<file path="src/rtl/fifo_ctrl_pkg.sv">
// Shared constants and helpers for the FIFO producer arbiter.
package fifo_ctrl_pkg;

    localparam int default_num_req = 4;
    localparam int default_bits    = 16;
    localparam int default_depth   = 8;

    // Smallest r with 2**r >= value; clog2(depth+1) sizes the occupancy count.
    function automatic int clog2(input int value);
        int r;
        r = 0;
        while ((1 << r) < value) begin
            r = r + 1;
        end
        return r;
    endfunction

    // Width of a producer index; never zero so single-producer builds still elaborate.
    function automatic int index_width(input int n);
        return (n > 1) ? clog2(n) : 1;
    endfunction

endpackage

</file>
<file path="src/rtl/fifo_rr_arbiter_rr_pick.sv">
// Combinational round-robin picker: first asserted request at or after ptr, wrapping.
module rr_pick
    import fifo_ctrl_pkg::*;
#(
    parameter int num_req = default_num_req,
    parameter int pw      = index_width(default_num_req)
) (
    input  logic [num_req-1:0] req,
    input  logic [pw-1:0]      ptr,
    input  logic               enable,
    output logic [num_req-1:0] gnt,
    output logic [pw-1:0]      idx,
    output logic               valid
);

    // Scan candidates ptr, ptr+1, ... modulo num_req and take the first requester.
    always_comb begin
        int s;
        logic [pw-1:0] cand;
        gnt   = '0;
        idx   = '0;
        valid = 1'b0;
        s     = 0;
        cand  = '0;
        for (int k = 0; k < num_req; k++) begin
            s = int'(ptr) + k;
            if (s >= num_req) begin
                s = s - num_req;
            end
            cand = pw'(s);
            if (enable && !valid && req[cand]) begin
                gnt[cand] = 1'b1;
                idx       = cand;
                valid     = 1'b1;
            end
        end
    end

endmodule

</file>
<file path="src/rtl/fifo_rr_arbiter.sv">
// Round-robin arbiter feeding one fifo_flops instance from several producers.
// count tracks entries committed (in the FIFO plus the registered push in flight),
// so grants stop before the FIFO can ever be pushed while full.
module fifo_rr_arbiter
    import fifo_ctrl_pkg::*;
#(
    parameter int num_req = default_num_req,
    parameter int bits    = default_bits,
    parameter int depth   = default_depth
) (
    input  logic                          clk,
    input  logic                          rst,
    input  logic [num_req-1:0]            req,
    input  logic [num_req*bits-1:0]       din_req,
    output logic [num_req-1:0]            gnt,
    input  logic                          pop,
    input  logic                          pndng,
    input  logic                          full,
    output logic                          push,
    output logic [bits-1:0]               Din,
    output logic [clog2(depth+1)-1:0]     count,
    output logic                          err
);

    localparam int cw = clog2(depth + 1);
    localparam int pw = index_width(num_req);

    logic [pw-1:0]   ptr_reg;
    logic [pw-1:0]   ptr_next;
    logic [cw-1:0]   count_reg;
    logic [cw-1:0]   count_next;
    logic            push_reg;
    logic [bits-1:0] din_reg;
    logic            err_reg;

    logic            can_grant;
    logic            valid_pop;
    logic            pick_valid;
    logic [pw-1:0]   pick_idx;
    logic [bits-1:0] din_arr [num_req];

    // Unpack the flat producer data bus into one word per producer.
    generate
        for (genvar gi = 0; gi < num_req; gi++) begin : g_unpack
            assign din_arr[gi] = din_req[gi*bits +: bits];
        end
    endgenerate

    // Gating on rst keeps gnt low while reset is held.
    assign can_grant = rst && (count_reg < cw'(depth));
    assign valid_pop = pop && pndng;

    rr_pick #(
        .num_req (num_req),
        .pw      (pw)
    ) u_pick (
        .req     (req),
        .ptr     (ptr_reg),
        .enable  (can_grant),
        .gnt     (gnt),
        .idx     (pick_idx),
        .valid   (pick_valid)
    );

    // Next pointer and committed-entry count from this cycle's grant and pop.
    always_comb begin
        ptr_next   = ptr_reg;
        count_next = count_reg;
        if (pick_valid) begin
            ptr_next = (int'(pick_idx) == num_req - 1) ? '0 : pick_idx + pw'(1);
        end
        if (pick_valid && !valid_pop) begin
            count_next = count_reg + cw'(1);
        end else if (!pick_valid && valid_pop && (count_reg != '0)) begin
            count_next = count_reg - cw'(1);
        end
    end

    // Arbitration state, registered push/data toward the FIFO, sticky error.
    always_ff @(posedge clk or negedge rst) begin
        if (!rst) begin
            ptr_reg   <= '0;
            count_reg <= '0;
            push_reg  <= 1'b0;
            din_reg   <= '0;
            err_reg   <= 1'b0;
        end else begin
            ptr_reg   <= ptr_next;
            count_reg <= count_next;
            push_reg  <= pick_valid;
            if (pick_valid) begin
                din_reg <= din_arr[pick_idx];
            end
            if ((push_reg && full) || (pop && !pndng)) begin
                err_reg <= 1'b1;
            end
        end
    end

    assign push  = push_reg;
    assign Din   = din_reg;
    assign count = count_reg;
    assign err   = err_reg;

endmodule

</file>
<file path="config.mk">
export PLATFORM = asap7
export DESIGN_NAME = fifo_rr_arbiter
export DESIGN_NICKNAME = d
export VERILOG_FILES = /design/src/rtl/fifo_ctrl_pkg.sv /design/src/rtl/fifo_rr_arbiter_rr_pick.sv /design/src/rtl/fifo_rr_arbiter.sv
export SDC_FILE = /design/constraint.sdc
export NUM_CORES = 1
export LEC_CHECK = 0
export BUFFER_PORTS_ARGS = -buffer_cell BUFx3_ASAP7_75t_R
export CORE_MARGIN = 1
export CORE_UTILIZATION = 40
export CORNER = WC
export DETAILED_ROUTE_END_ITERATION = 16
export HOLD_SLACK_MARGIN = 15.0
export MAX_ROUTING_LAYER = M5
export PLACE_DENSITY = 0.67
export SYNTH_ARGS = -nofsm -noshare
export SYNTH_HDL_FRONTEND = slang
export SYNTH_HIERARCHICAL = 1
export SYNTH_MINIMUM_KEEP_SIZE = 0
export SYNTH_SLANG_ARGS = --single-unit
</file>
<file path="constraint.sdc">
# times in ps, capacitances in fF
create_clock -name clk -period 1136 [get_ports clk]
set_clock_uncertainty 10 [all_clocks]
set_input_delay 170.4 -clock clk [delete_from_list [all_inputs] [get_ports clk]]
set_output_delay 170.4 -clock clk [all_outputs]
set_load 3 [all_outputs]
</file>
Word-level counts from Yosys, hierarchy flattened:

Cells that the tools add are included.
W data, S select, Z words.

* ROM bits: 0
* bits in latches: 0
* flip-flop bits (word level): 24
* memories: 0
* output and inout port bits: 26
* bits of input ports: 73
* memory bits (writable): 0

* shifts and indexed selects: 0
* reduce and logical (&&, ||, !) cells: 27
* $mul: 0
* equality and inequality tests: 1
* bitwise gates (word level): 4
* $lt $le $gt $ge: 14
* muxes and demuxes: 38
* divide/modulo/power cells: 0
* add/subtract/negate cells: 10

Operators by type and width (number)
* $bmux W16 S2: 1
* $mux W16: 2
* $mux W4: 6
* $logic_and A1 B1 Y1: 18
* $mux W2: 9
* $ge A3 B3 Y1 const B: 4
* $lt A2 B3 Y1 const B: 4
* $mux W1: 12
* $or A4 B4 Y4: 3
* $bmux W1 S2: 4
* $demux W1 S2: 4
* $ge A2 B1 Y1 const B: 4
* $sub A2 B1 Y2 const B: 4
* $add A2 B2 Y3 const B: 2
* $logic_not A1 Y1: 6
* $add A4 B1 Y4 const B: 1
* $lt A4 B4 Y1 const B: 1
* $reduce_bool A4 Y1: 1
* $sub A4 B1 Y4 const B: 1
* $add A2 B1 Y3 const B: 1
* $ge A2 B3 Y1 const B: 1
* $not A2 Y3: 1
* $add A2 B1 Y2 const B: 1
* $eq A2 B1 Y1 const B: 1
* other kinds (2): 2

Depth between registers and ports, before layout:

Gate-level depths: netlist of run 1.

* word-level depth: 23
* depth in mapped cells: 14

Cells and area by module:

The synthesis of run 1 kept the hierarchy.

Modules (own cells, without submodules)
* fifo_rr_arbiter: instances 1, cells each 219, area an instance 26.171 sq um
* rr_pick: instances 1, cells each 67, area an instance 7.042 sq um

Worst setup path after synthesis of run 1:

OpenSTA, ideal clock, no wires.

* path type: input port to flip-flop
* start point: in rst
* end point: reg din_reg[11] (netlist: Din[11])
* arrival: 641.7 ps
* setup time: 38.5 ps
* slack: 445.8 ps
* cell stages on the path: 12
* buffers on the path: 2
* required time: 1087.5 ps
* cells stage by stage: AND2x2 -> BUFx2 -> INVx1 -> OR5x1 -> NOR2x2 -> OR2x2 -> AO21x1 -> INVx2 -> BUFx3 -> OA211x2 -> OR3x1 -> OAI21x1

* word-level cells in the longest chain between the ends: 19

RTL lines
* start, declared: line fifo_rr_arbiter.sv:12 `input logic rst,`
* $logic_and A1 B1 Y1 (*): line fifo_rr_arbiter.sv:50 `assign can_grant = rst && (count_reg < cw'(depth));`
* $logic_and A1 B1 Y1: line fifo_rr_arbiter_rr_pick.sv:31 `if (enable && !valid && req[cand]) begin`
* $mux W1: line fifo_rr_arbiter_rr_pick.sv:31
* $logic_not A1 Y1: line fifo_rr_arbiter_rr_pick.sv:31
* $logic_and A1 B1 Y1 (2 in a row): line fifo_rr_arbiter_rr_pick.sv:31
* $mux W1: line fifo_rr_arbiter_rr_pick.sv:31
* $logic_not A1 Y1: line fifo_rr_arbiter_rr_pick.sv:31
* $logic_and A1 B1 Y1 (2 in a row): line fifo_rr_arbiter_rr_pick.sv:31
* $mux W1: line fifo_rr_arbiter_rr_pick.sv:31
* $logic_not A1 Y1: line fifo_rr_arbiter_rr_pick.sv:31
* $logic_and A1 B1 Y1 (2 in a row): line fifo_rr_arbiter_rr_pick.sv:31
* $mux W2 (*): line fifo_rr_arbiter_rr_pick.sv:31
* net pick_idx[0]: line fifo_rr_arbiter.sv:39 `logic [pw-1:0] pick_idx;`
* $not A2 Y3 (not written as such) (*): line fifo_rr_arbiter.sv:92 `din_reg <= din_arr[pick_idx];`
* $bmux W16 S2 (*): line fifo_rr_arbiter.sv:92
* $mux W16 (not written as such) (*) (2 in a row): line fifo_rr_arbiter.sv:92
* end signal, assigned: line fifo_rr_arbiter.sv:92
* end, declared: line fifo_rr_arbiter.sv:33 `logic [bits-1:0] din_reg;`

Mark *: on every way through the listed nets, which the timed path passes. The rest lies on a longest branch. The select of a mux whose other input is x is not followed.
A chain may end at the register's enable or synchronous reset.

Worst setup path in the final report of run 1:

* start point: reg ptr_reg[0]
* end point: reg din_reg[10] (netlist: Din[10])

* word-level cells in the longest chain between the ends: 22

RTL lines
* start, declared: line fifo_rr_arbiter.sv:28 `logic [pw-1:0] ptr_reg;`
* start signal, assigned: line fifo_rr_arbiter.sv:88 `ptr_reg <= ptr_next;`
* $ge A2 B3 Y1 or $sub A2 B1 Y2 (tied branches): line fifo_rr_arbiter_rr_pick.sv:27, fifo_rr_arbiter_rr_pick.sv:28
* $mux W2: line fifo_rr_arbiter_rr_pick.sv:27 `if (s >= num_req) begin`
* $bmux W1 S2: line fifo_rr_arbiter_rr_pick.sv:31
* $mux W1 (not written as such): line fifo_rr_arbiter_rr_pick.sv:31
* $logic_and A1 B1 Y1: line fifo_rr_arbiter_rr_pick.sv:31
* $mux W1: line fifo_rr_arbiter_rr_pick.sv:31
* $logic_not A1 Y1: line fifo_rr_arbiter_rr_pick.sv:31
* $logic_and A1 B1 Y1 (2 in a row): line fifo_rr_arbiter_rr_pick.sv:31
* (+4 left out)
* $mux W1: line fifo_rr_arbiter_rr_pick.sv:31
* $logic_not A1 Y1: line fifo_rr_arbiter_rr_pick.sv:31
* $logic_and A1 B1 Y1 (2 in a row): line fifo_rr_arbiter_rr_pick.sv:31
* $mux W2 (*): line fifo_rr_arbiter_rr_pick.sv:31
* net pick_idx[1]: line fifo_rr_arbiter.sv:39
* $not A2 Y3 (not written as such) (*): line fifo_rr_arbiter.sv:92
* $bmux W16 S2 (*): line fifo_rr_arbiter.sv:92
* $mux W16 (not written as such) (*) (2 in a row): line fifo_rr_arbiter.sv:92

Marked as above.

==> flow_summary.yaml, run 1 <==
run_status:
  outcome: "completed"
cts:
  ctsHoldBuffers: 0
  htree_levels: 1
  cts_max_path_buffers: 2
  cts_sinks: 24
  clk_pin_slew_ps: 67
  cts_setup_buffers: 0
  ctsResizeCount: 0
  cts_root_buf: "BUFx2"
  cts_tree: "done"
  cts_buffers: 3
  clk_latency_ps: 75
routing:
  first_pass_iters: 4
  postRouteAntennaNets: 0
  wl_um: 759
  drt-wirelength-per-cell_um: 1.643
  drtIter0Drc: 79
  vias: 2864
  vias_per_cell: 6.199
  drcViolationCount: 0
sta:
  final.period_utilization_pct: 79.16
  setup_tns_ps: 0
  fmax_mhz: 1112
  tightest_slew_ps: 202.3
  setup_viol: 0
  slew_headroom_pct: 36.77
  hold_ws_ps: 69.53
  maxSlewViolCount: 0
  min_period_ps: 899.2
  finalHoldViolations: 0
  rsz0062_at_grt: "false"
synthesis:
  synth_fa_ha_area_share_pct: 0.6146
  synthArstFlopShare_pct: 100.0
  yosysWarnings: 33
  synth_top_area_share_pct: 27.39
  ys_seq_elements: 24
  synth_compound_gate_area_share_pct: 30.86
  synth-main-ff-cell: "DFFASRHQNx1"
  synth_cell_type_count: 33
  synthCells: 286
  yosysSeqAreaShare_pct: 27.39
  synth_area_sq_um: 33.21
  synth_area_leaders: "DFFASRHQNx1 (27%), OA211x2 (14%), NAND2x1 (11%), INVx1 (8.0%), OAI21x1 (7.0%)"
  synth_comb_area_leader: "compound AO/OA/AOI/OAI gates"
  synth_top_area_cell: "DFFASRHQNx1"
  synth-simple-area-share_pct: 23.27
  synth_xor_area_share_pct: 1.932
  avgSynthCellArea_sq_um: 0.1161
cells_and_area:
  num_antenna_cells: 0
  fillers: 500
  final_layout_size_suffix_gt1_share_pct: 42.93
  finish.utilization_pct: 53.23
  multi_input_area_sq_um: 18.82
  seq_area_sq_um: 9.098
  largest_reg_flops: 16
  finalNetCount: 471
  area_growth_pct: 29.54
grt:
  track_usage_pct: 9.817
  grt_first_pass_wirelength_um: 1242
  grtUsagem3_pct: 14.78
  grt_max_degree: 34
  gr-usage-m2_pct: 16.16
  grt_pass1_vias: 2750
  grt.m4_usage_pct: 1.764
  busiest_layer: "M2"
  grt_overflow: 0
power:
  intPower_w: 0.0001040
  sw_frac_of_total_pct: 45.58
  leakage_nw: 463.1
  sequentialPowerShare_pct: 21.1
  irDropWorstVdd_mv: 1.204
  power.switching_w: 0.00008752
  power_frac_comb_pct: 74.4
  p_total_w: 0.0001920
  p_clk_share_pct: 4.5
  p_per_area_mw_per_mm2: 4462
floorplanning:
  fp.dieW_um: 11.11
  dieArea_sq_um: 123.5
  fp.dieH_um: 11.11
  rows: 33
  core_sq_um: 80.83
  pin_count: 99
  initial_utilization_pct: 41.09
critical_path:
  worst_path_max_delay_cell: "AND3x2"
  rr_worst_depth: 13
  worst-setup-path-type: "flop to flop"
  worstSetupStartpoint: "ptr_reg[0]"
  rrSetupSlack_ps: 237
  r2r_start: "ptr_reg[0]"
  critPathRequiredTime_ps: 1169
  cpPeakStageDelay_ps: 122
  cp.arrival_ps: 932
  cp_max_fo: 33
  worstReg2RegEnd: "Din[10]"
  critPathCaptureType: "flop"
  crit_chain: "INVx1 -> BUFx2 -> NAND2x1 -> OAI21x1 -> OR5x1 -> NOR2x2 -> OA22x2 -> AND3x2 -> BUFx5 -> NAND2x1 -> OA211x2 -> OR3x1 -> OAI21x1"
  endpoint: "Din[10]"
  start_kind: "flop"
place:
  dp.final_hpwl_um: 593.5
  gp_congestion: 0.5598
  io_buffers: 98
flow_run:
  max_cap_viol_count: 0
worst_hold_path:
  hold_path.class: "flop to flop"
  hold_depth: 1
==> cell usage after synthesis (2+ instances only) <==
cell type    instances
BUFx12f              4
DFFASRHQNx1         24
INVx1               61
BUFx2                8
AND3x1               4
AOI211x1             4
AND2x2               5
AO21x1               8
AND4x1               3
OA211x2             39
AOI21x1              4
OR5x1                2
OR3x1               20
AO221x1              3
XNOR2x2              4
OAI21x1             20
BUFx3                4
NOR2x1               2
INVx2                2
OR4x1                3
NAND2x1             42
OA21x2               9
==> power groups by stage <==
stage,combinational [W],clock [W],sequential [W]
after floorplan,0.000133,0,0.0000400
after global placement,0.000142,0,0.0000413
after detailed placement,0.000143,0,0.0000414
after CTS,0.000143,0.00000887,0.0000407
after global routing,0.000150,0.00000941,0.0000414
final,0.000143,0.00000865,0.0000406
==> worst max-delay path: cells and delay by family (launching register included) <==
kind | cells | cell delay, ps
buffers and inverters | 3 | 229
flip-flops | 1 | 95
AO/OA/AOI/OAI | 4 | 147
AND/OR/NAND/NOR | 6 | 365
==> placed cells by master, fill, tap and decap left out, types with 2 or more instances in the layout <==
| master | count |
|---|---|
| BUFx3 | 98 |
| INVx1 | 61 |
| NAND2x1 | 42 |
| OA211x2 | 39 |
| DFFASRHQNx1 | 24 |
| TIEHIx1 | 24 |
| OR3x1 | 20 |
| OAI21x1 | 20 |
| OA21x2 | 9 |
| AO21x1 | 8 |
| AND2x2 | 5 |
| BUFx2 | 5 |
| XNOR2x2 | 4 |
| AND3x1 | 4 |
| AOI211x1 | 4 |
| AOI21x1 | 4 |
| AO221x1 | 3 |
| AND4x1 | 3 |
| OR4x1 | 3 |
| INVx2 | 2 |
| NOR2x1 | 2 |
| OR5x1 | 2 |
| INVx3 | 2 |
==> final cells by class <==
type,instances,share of cell area (%)
multi-input combinational,178,43.75
sequential,24,21.15
timing repair buffer,101,20.54
inverter,65,6.981
tap,66,4.473
tie,24,2.440
clock buffer,3,0.5083
clock inverter,1,0.1694
==> per-layer routing <==
layer	wire [um]	up-vias
M4	58	66
M5	64	0
M3	361	180
M1	-	1149
M6	0	0
M7	0	-
M2	274	1469
==> through the flow <==
step,cell area [sq um],instances,setup slack (ps)
floorplan,34.22,309,445.8
CTS,43.03,462,249.1
finish,43.03,462,236.8
global placement,42.73,458,222.7
global route,43.03,462,210.5
detailed placement,42.73,458,211.7
==> worst min path at each step <==
| stage | start | to | slack, ps |
|---|---|---|---|
| after global routing | Din[0] | Din[0] | 73 |
| after global placement | Din[7] | Din[7] | 72 |
| after detailed placement | Din[5] | Din[5] | 73 |
| after floorplan | Din[0] | Din[0] | 69 |
| after CTS | Din[5] | Din[5] | 70 |
| final | Din[0] | Din[0] | 70 |
==> cells by family after synthesis <==
group                    after synthesis
AND/OR/NAND/NOR                       85
AO/OA/AOI/OAI                         88
adder cells (fa/ha/maj)                1
XOR/XNOR                               4
other                                  1
buffers and inverters                 83
flip-flops                            24
No activity file was read; power rests on OpenSTA's default activity.
==> inputs of run 2 (changes only) <==
Settings changed: ABC_AREA set to 1, PLACE_DENSITY 0.67 to 0.66.
Clock period 1136 ps to 860 ps, I/O delays scaled along.
==> run 2 against run 1 <==
Effect of this change: register-to-register slack got worse by 150 ps; largest cell class unchanged; critical path depth decreased by 3; routed wire length increased by 1.7%; sequential cell count unchanged.
==> flow_summary.yaml, run 2 <==
synthesis:
  synth-main-ff-cell: "DFFASRHQNx1"
  synthCells: 300
  synth.most_common_cell: "OA21x2"
  yosysWarnings: 33
  ys_seq_elements: 24
  synthArstFlopShare_pct: 100.0
  synth_area_sq_um: 36.13
  synth_area_leaders: "DFFASRHQNx1 (25%), OA21x2 (19%), NAND2x1 (13%), OAI21x1 (9.7%), NOR2x1 (5.1%)"
  synth_cell_type_count: 33
  synth_top_area_share_pct: 25.18
  synth_top_area_cell: "DFFASRHQNx1"
  synth_commonest_cells: "OA21x2 (66), NAND2x1 (52), INVx1 (38), OAI21x1 (30), DFFASRHQNx1 (24)"
  avgSynthCellArea_sq_um: 0.1204
  yosysSeqAreaShare_pct: 25.18
critical_path:
  cp.arrival_ps: 632
  rrSetupSlack_ps: 91
  critPathCaptureType: "output pin"
  worst-setup-path-type: "flop to output pin"
  cpPeakStageDelay_ps: 111
  worst_path_max_delay_cell: "DFFASRHQNx1"
  r2r_start: "ptr_reg[0]"
  cpMostUsedCell: "NOR2x1"
  start_kind: "flop"
  crit_chain: "INVx1 -> BUFx2 -> NOR2x1 -> OAI21x1 -> AOI21x1 -> NAND3x1 -> NOR2x1 -> NOR2x1 -> NAND2x2 -> BUFx3"
  cp_max_fo: 8
  critPathRequiredTime_ps: 721
  worstReg2RegEnd: "Din[5]"
  rr_worst_depth: 15
sta:
  slew_headroom_pct: 44.37
  rsz0062_at_grt: "false"
  tightest_slew_ps: 178.0
  fmax_mhz: 1297
  maxSlewViolCount: 0
  finalHoldViolations: 0
  setup_tns_ps: 0
  setup_viol: 0
  min_period_ps: 771.3
  final.period_utilization_pct: 89.68
cts:
  ctsHoldBuffers: 0
  htree_levels: 1
  cts_root_buf: "BUFx2"
  cts_tree: "done"
  cts_sinks: 24
  clk_latency_ps: 75
  clk_pin_slew_ps: 69
  cts_buffers: 3
  ctsResizeCount: 0
  cts_max_path_buffers: 2
  cts_setup_buffers: 0
cells_and_area:
  multi_input_area_sq_um: 23.27
  fillers: 493
  layout_commonest_cell: "BUFx3"
  final_cell_mix: "BUFx3 (99), OA21x2 (66), NAND2x1 (52), INVx1 (37), OAI21x1 (30)"
  finalNetCount: 491
  largest_reg_flops: 16
  num_antenna_cells: 0
  area_growth_pct: 30.27
  seq_area_sq_um: 9.098
  final_layout_size_suffix_gt1_share_pct: 49.04
floorplanning:
  fp.dieH_um: 11.50
  dieArea_sq_um: 132.3
  fp.dieW_um: 11.50
  core_sq_um: 86.75
  pin_count: 99
  rows: 34
  initial_utilization_pct: 41.65
grt:
  grt_first_pass_wirelength_um: 1297
  track_usage_pct: 9.586
  grt_max_degree: 26
  grt_pass1_vias: 2908
  grt_overflow: 0
routing:
  vias_per_cell: 5.942
  drcViolationCount: 0
  wl_um: 772
  first_pass_iters: 2
  vias: 2876
  postRouteAntennaNets: 0
  drtIter0Drc: 18
  drt-wirelength-per-cell_um: 1.595
place:
  dp.final_hpwl_um: 638
  gp_congestion: 0.6032
  io_buffers: 98
worst_hold_path:
  hold_path.class: "input port to asynchronous set/reset pin"
run_status:
  outcome: "completed"
flow_run:
  max_cap_viol_count: 0
run 2: cell count changes after synthesis, sizes merged, moves of 5 or more:
cell,delta
OA21,+57
NOR2,+20
OR3,-19
OA211,-38
INV,-21
NAND2,+21
AND3,-5
NAND3,+8
OAI21,+10
run 2: stage by stage:
stage	utilization (%)	area [sq um]	setup slack (ps)	instances	hold WS [ps]
final	54.25	47.06	88.73	484	35.44
after global routing	54.25	47.06	57.49	484	34.19
after CTS	54.25	47.06	80.78	484	39.54
after detailed placement	53.92	46.77	96.35	480	93.27
after global placement	53.92	46.77	106.8	480	93.87
after floorplan	-	37.14	164.4	323	90.42
run 2: cells by family after synthesis:
logic type                 synth area share [%]
AOI/OAI and AO/OA                         33.01
and+or+nand+nor                           29.06
buffers and inverters                     10.29
DFF                                       25.18
xor gates and xnor gates                  1.776
adders and majority gates                0.5650
other                                    0.1211
run 2: routing by layer:
metal | wire length [um] | global-route usage, %
M5 | 46 | 3.122
M4 | 72 | 2.899
M6 | 0 | -
M2 | 285 | 15.36
M3 | 367 | 14.65
M7 | 0 | -
run 2: cell type report:
class | instances | area share (%)
clock buffers | 3 | 0.4647
well taps | 68 | 4.213
inverters | 44 | 4.833
flip-flops and latches | 24 | 19.33
clock inverters | 1 | 0.1549
tie cells | 24 | 2.230
multi-input cells | 216 | 49.44
repair buffers | 104 | 19.33
run 2: worst max-delay path by stage:
stage                     from  cells past startpoint  slack, ps        to
finish              ptr_reg[0]                     10         89    gnt[0]
global route        ptr_reg[0]                     10         57    gnt[3]
CTS                 ptr_reg[0]                     10         81    gnt[1]
detailed placement  ptr_reg[0]                     15         96   Din[12]
global placement    ptr_reg[0]                     15        107   Din[12]
floorplan           ptr_reg[0]                     16        164  count[2]
run 2: critical path, delay by kind of cell (launching register included):
kind / cells / cell delay (ps)
AOI/OAI and AO/OA: 2 / 63
buffers and inverters: 3 / 198
DFF: 1 / 111
and+or+nand+nor: 5 / 183
Power of run 2 is not shown: default switching activity piles up to over one toggle a cycle in this logic, so the estimate is an artifact.
==> inputs of run 3 (changes only) <==
Clock period 860 ps to 770 ps, I/O delays scaled along.
==> run 3 against run 2 <==
Effect of this change: count of clock-buffer cells in the layout grew 1; sequential share of layout area about the same; utilization up 0.13 points; final cell count increased by 0.21%; via count is the same; first-iteration DRC count is 110% higher; design area up 0.25%; worst hold slack better by 17 ps; critical path type is now flop to flop; largest cell class unchanged.
==> flow_summary.yaml, run 3 (synthesis results as in run 2) <==
place:
  dp.final_hpwl_um: 651
  io_buffers: 98
  gp_congestion: 0.6129
grt:
  grt_first_pass_wirelength_um: 1307
  grt_max_degree: 25
  grt_pass1_vias: 2925
  grt_overflow: 0
  track_usage_pct: 9.561
critical_path:
  crit_family: "simple AND/OR/NAND/NOR gates"
  cp_max_fo: 20
  rr_worst_depth: 15
  worst-setup-path-type: "flop to flop"
  cp.arrival_ps: 779
  rrSetupSlack_ps: 31
  critPathBufInv: 3
  crit_chain: "INVx1 -> BUFx3 -> NOR2x1 -> NOR2x2 -> NAND2x2 -> AOI21x1 -> NAND2x2 -> NAND2x1 -> OAI21x1 -> NAND2x2 -> BUFx3 -> OA21x2 -> OAI21x1 -> NAND2x1 -> OA21x2"
  worstReg2RegEnd: "Din[7]"
  cpPeakStageDelay_ps: 113
  critPathRequiredTime_ps: 811
  cpMostUsedCell: "NAND2x2"
  worst_path_max_delay_cell: "DFFASRHQNx1"
  start_kind: "flop"
  r2r_start: "ptr_reg[0]"
  cp_num_cells: 15
  critPathCaptureType: "flop"
cts:
  cts_setup_buffers: 0
  ctsHoldBuffers: 0
  ctsResizeCount: 0
  clk_pin_slew_ps: 68
  cts_max_path_buffers: 2
  cts_tree: "done"
  cts_sinks: 24
  cts_root_buf: "BUFx2"
  clk_latency_ps: 75
  htree_levels: 1
  cts_buffers: 3
sta:
  maxSlewViolCount: 0
  slew_headroom_pct: 43.84
  setup_tns_ps: 0
  rsz0062_at_grt: "false"
  fmax_mhz: 1354
  setup_viol: 0
  final.period_utilization_pct: 95.92
  min_period_ps: 738.6
  finalHoldViolations: 0
  tightest_slew_ps: 179.7
floorplanning:
  fp.dieH_um: 11.50
  pin_count: 99
  dieArea_sq_um: 132.3
  fp.dieW_um: 11.50
  initial_utilization_pct: 41.65
  rows: 34
  core_sq_um: 86.75
routing:
  drcViolationCount: 0
  drt-wirelength-per-cell_um: 1.633
  first_pass_iters: 3
  m2_length_um: 304
  postRouteAntennaNets: 0
  drtIter0Drc: 37
  wl_um: 792
  wl_m3_um: 371
  dr_wl_m4_um: 75
  vias_per_cell: 5.930
  vias: 2876
cells_and_area:
  area_growth_pct: 30.59
  layout_commonest_cell: "BUFx3"
  num_antenna_cells: 0
  final_layout_size_suffix_gt1_share_pct: 49.16
  largest_reg_flops: 16
  final_cell_mix: "BUFx3 (100), OA21x2 (66), NAND2x1 (52), INVx1 (37), OAI21x1 (30)"
  fillers: 528
  finalNetCount: 492
worst_hold_path:
  hold_path.class: "input port to flop"
  worstHoldEndpoint: "err"
  hold_depth: 2
  min_from: "full"
run_status:
  outcome: "completed"
flow_run:
  max_cap_viol_count: 0
==> run 3: changes by cell type in the layout (fill, tap and decap cells not counted), sizes merged <==
cell,previous run,this run
BUF,107,109
INV,45,44
==> run 3: per-stage QoR <==
step                      std cells  instance area [sq um]  utilization [%]  hold WS (ps)  setup slack [ps]
after floorplan                 323                  37.14                -         77.25             74.39
after global placement          481                  46.79            53.93         93.59             53.36
after detailed placement        481                  46.79            53.93         93.73             39.59
after CTS                       485                  47.18            54.39         52.16             30.03
after global routing            485                  47.18            54.39         45.99            0.5047
final                           485                  47.18            54.39         52.06             31.38
==> run 3: layer usage <==
layer / up-vias / global-route usage, % / part of all wire [%]
M1: 1171 / - / -
M2: 1505 / 16.17 / 38
M3: 151 / 14.10 / 47
M4: 49 / 3.048 / 9.5
M5: 0 / 2.689 / 5.2
M6: 0 / - / 0
M7: - / - / 0
==> run 3: cell type report <==
cell class	count	area, sq um	share of cell area (%)
Multi-Input combinational cell	216	23.27	49.32
Timing Repair Buffer	105	9.113	19.31
Sequential cell	24	9.098	19.28
Inverter	44	2.274	4.821
Tap cell	68	1.983	4.203
Tie cell	24	1.050	2.225
Clock buffer	4	0.3937	0.8344
==> run 3: worst register-to-register path: cells and delay by family, from the launching register on <==
kind	cells	stage delay [ps]
buf+inv	3	168
compound gates	5	179
flops	1	113
simple gates	7	244
==> run 3: worst max path at each step <==
stage / startpoint / endpoint / slack, ps
after floorplan: ptr_reg[0] / count[2] / 74
after global placement: ptr_reg[0] / Din[12] / 53
after detailed placement: ptr_reg[0] / Din[3] / 40
after CTS: ptr_reg[0] / Din[7] / 30
after global routing: ptr_reg[0] / Din[7] / 0.5
final: ptr_reg[0] / Din[7] / 31
Power of run 3 is left out for the same reason.
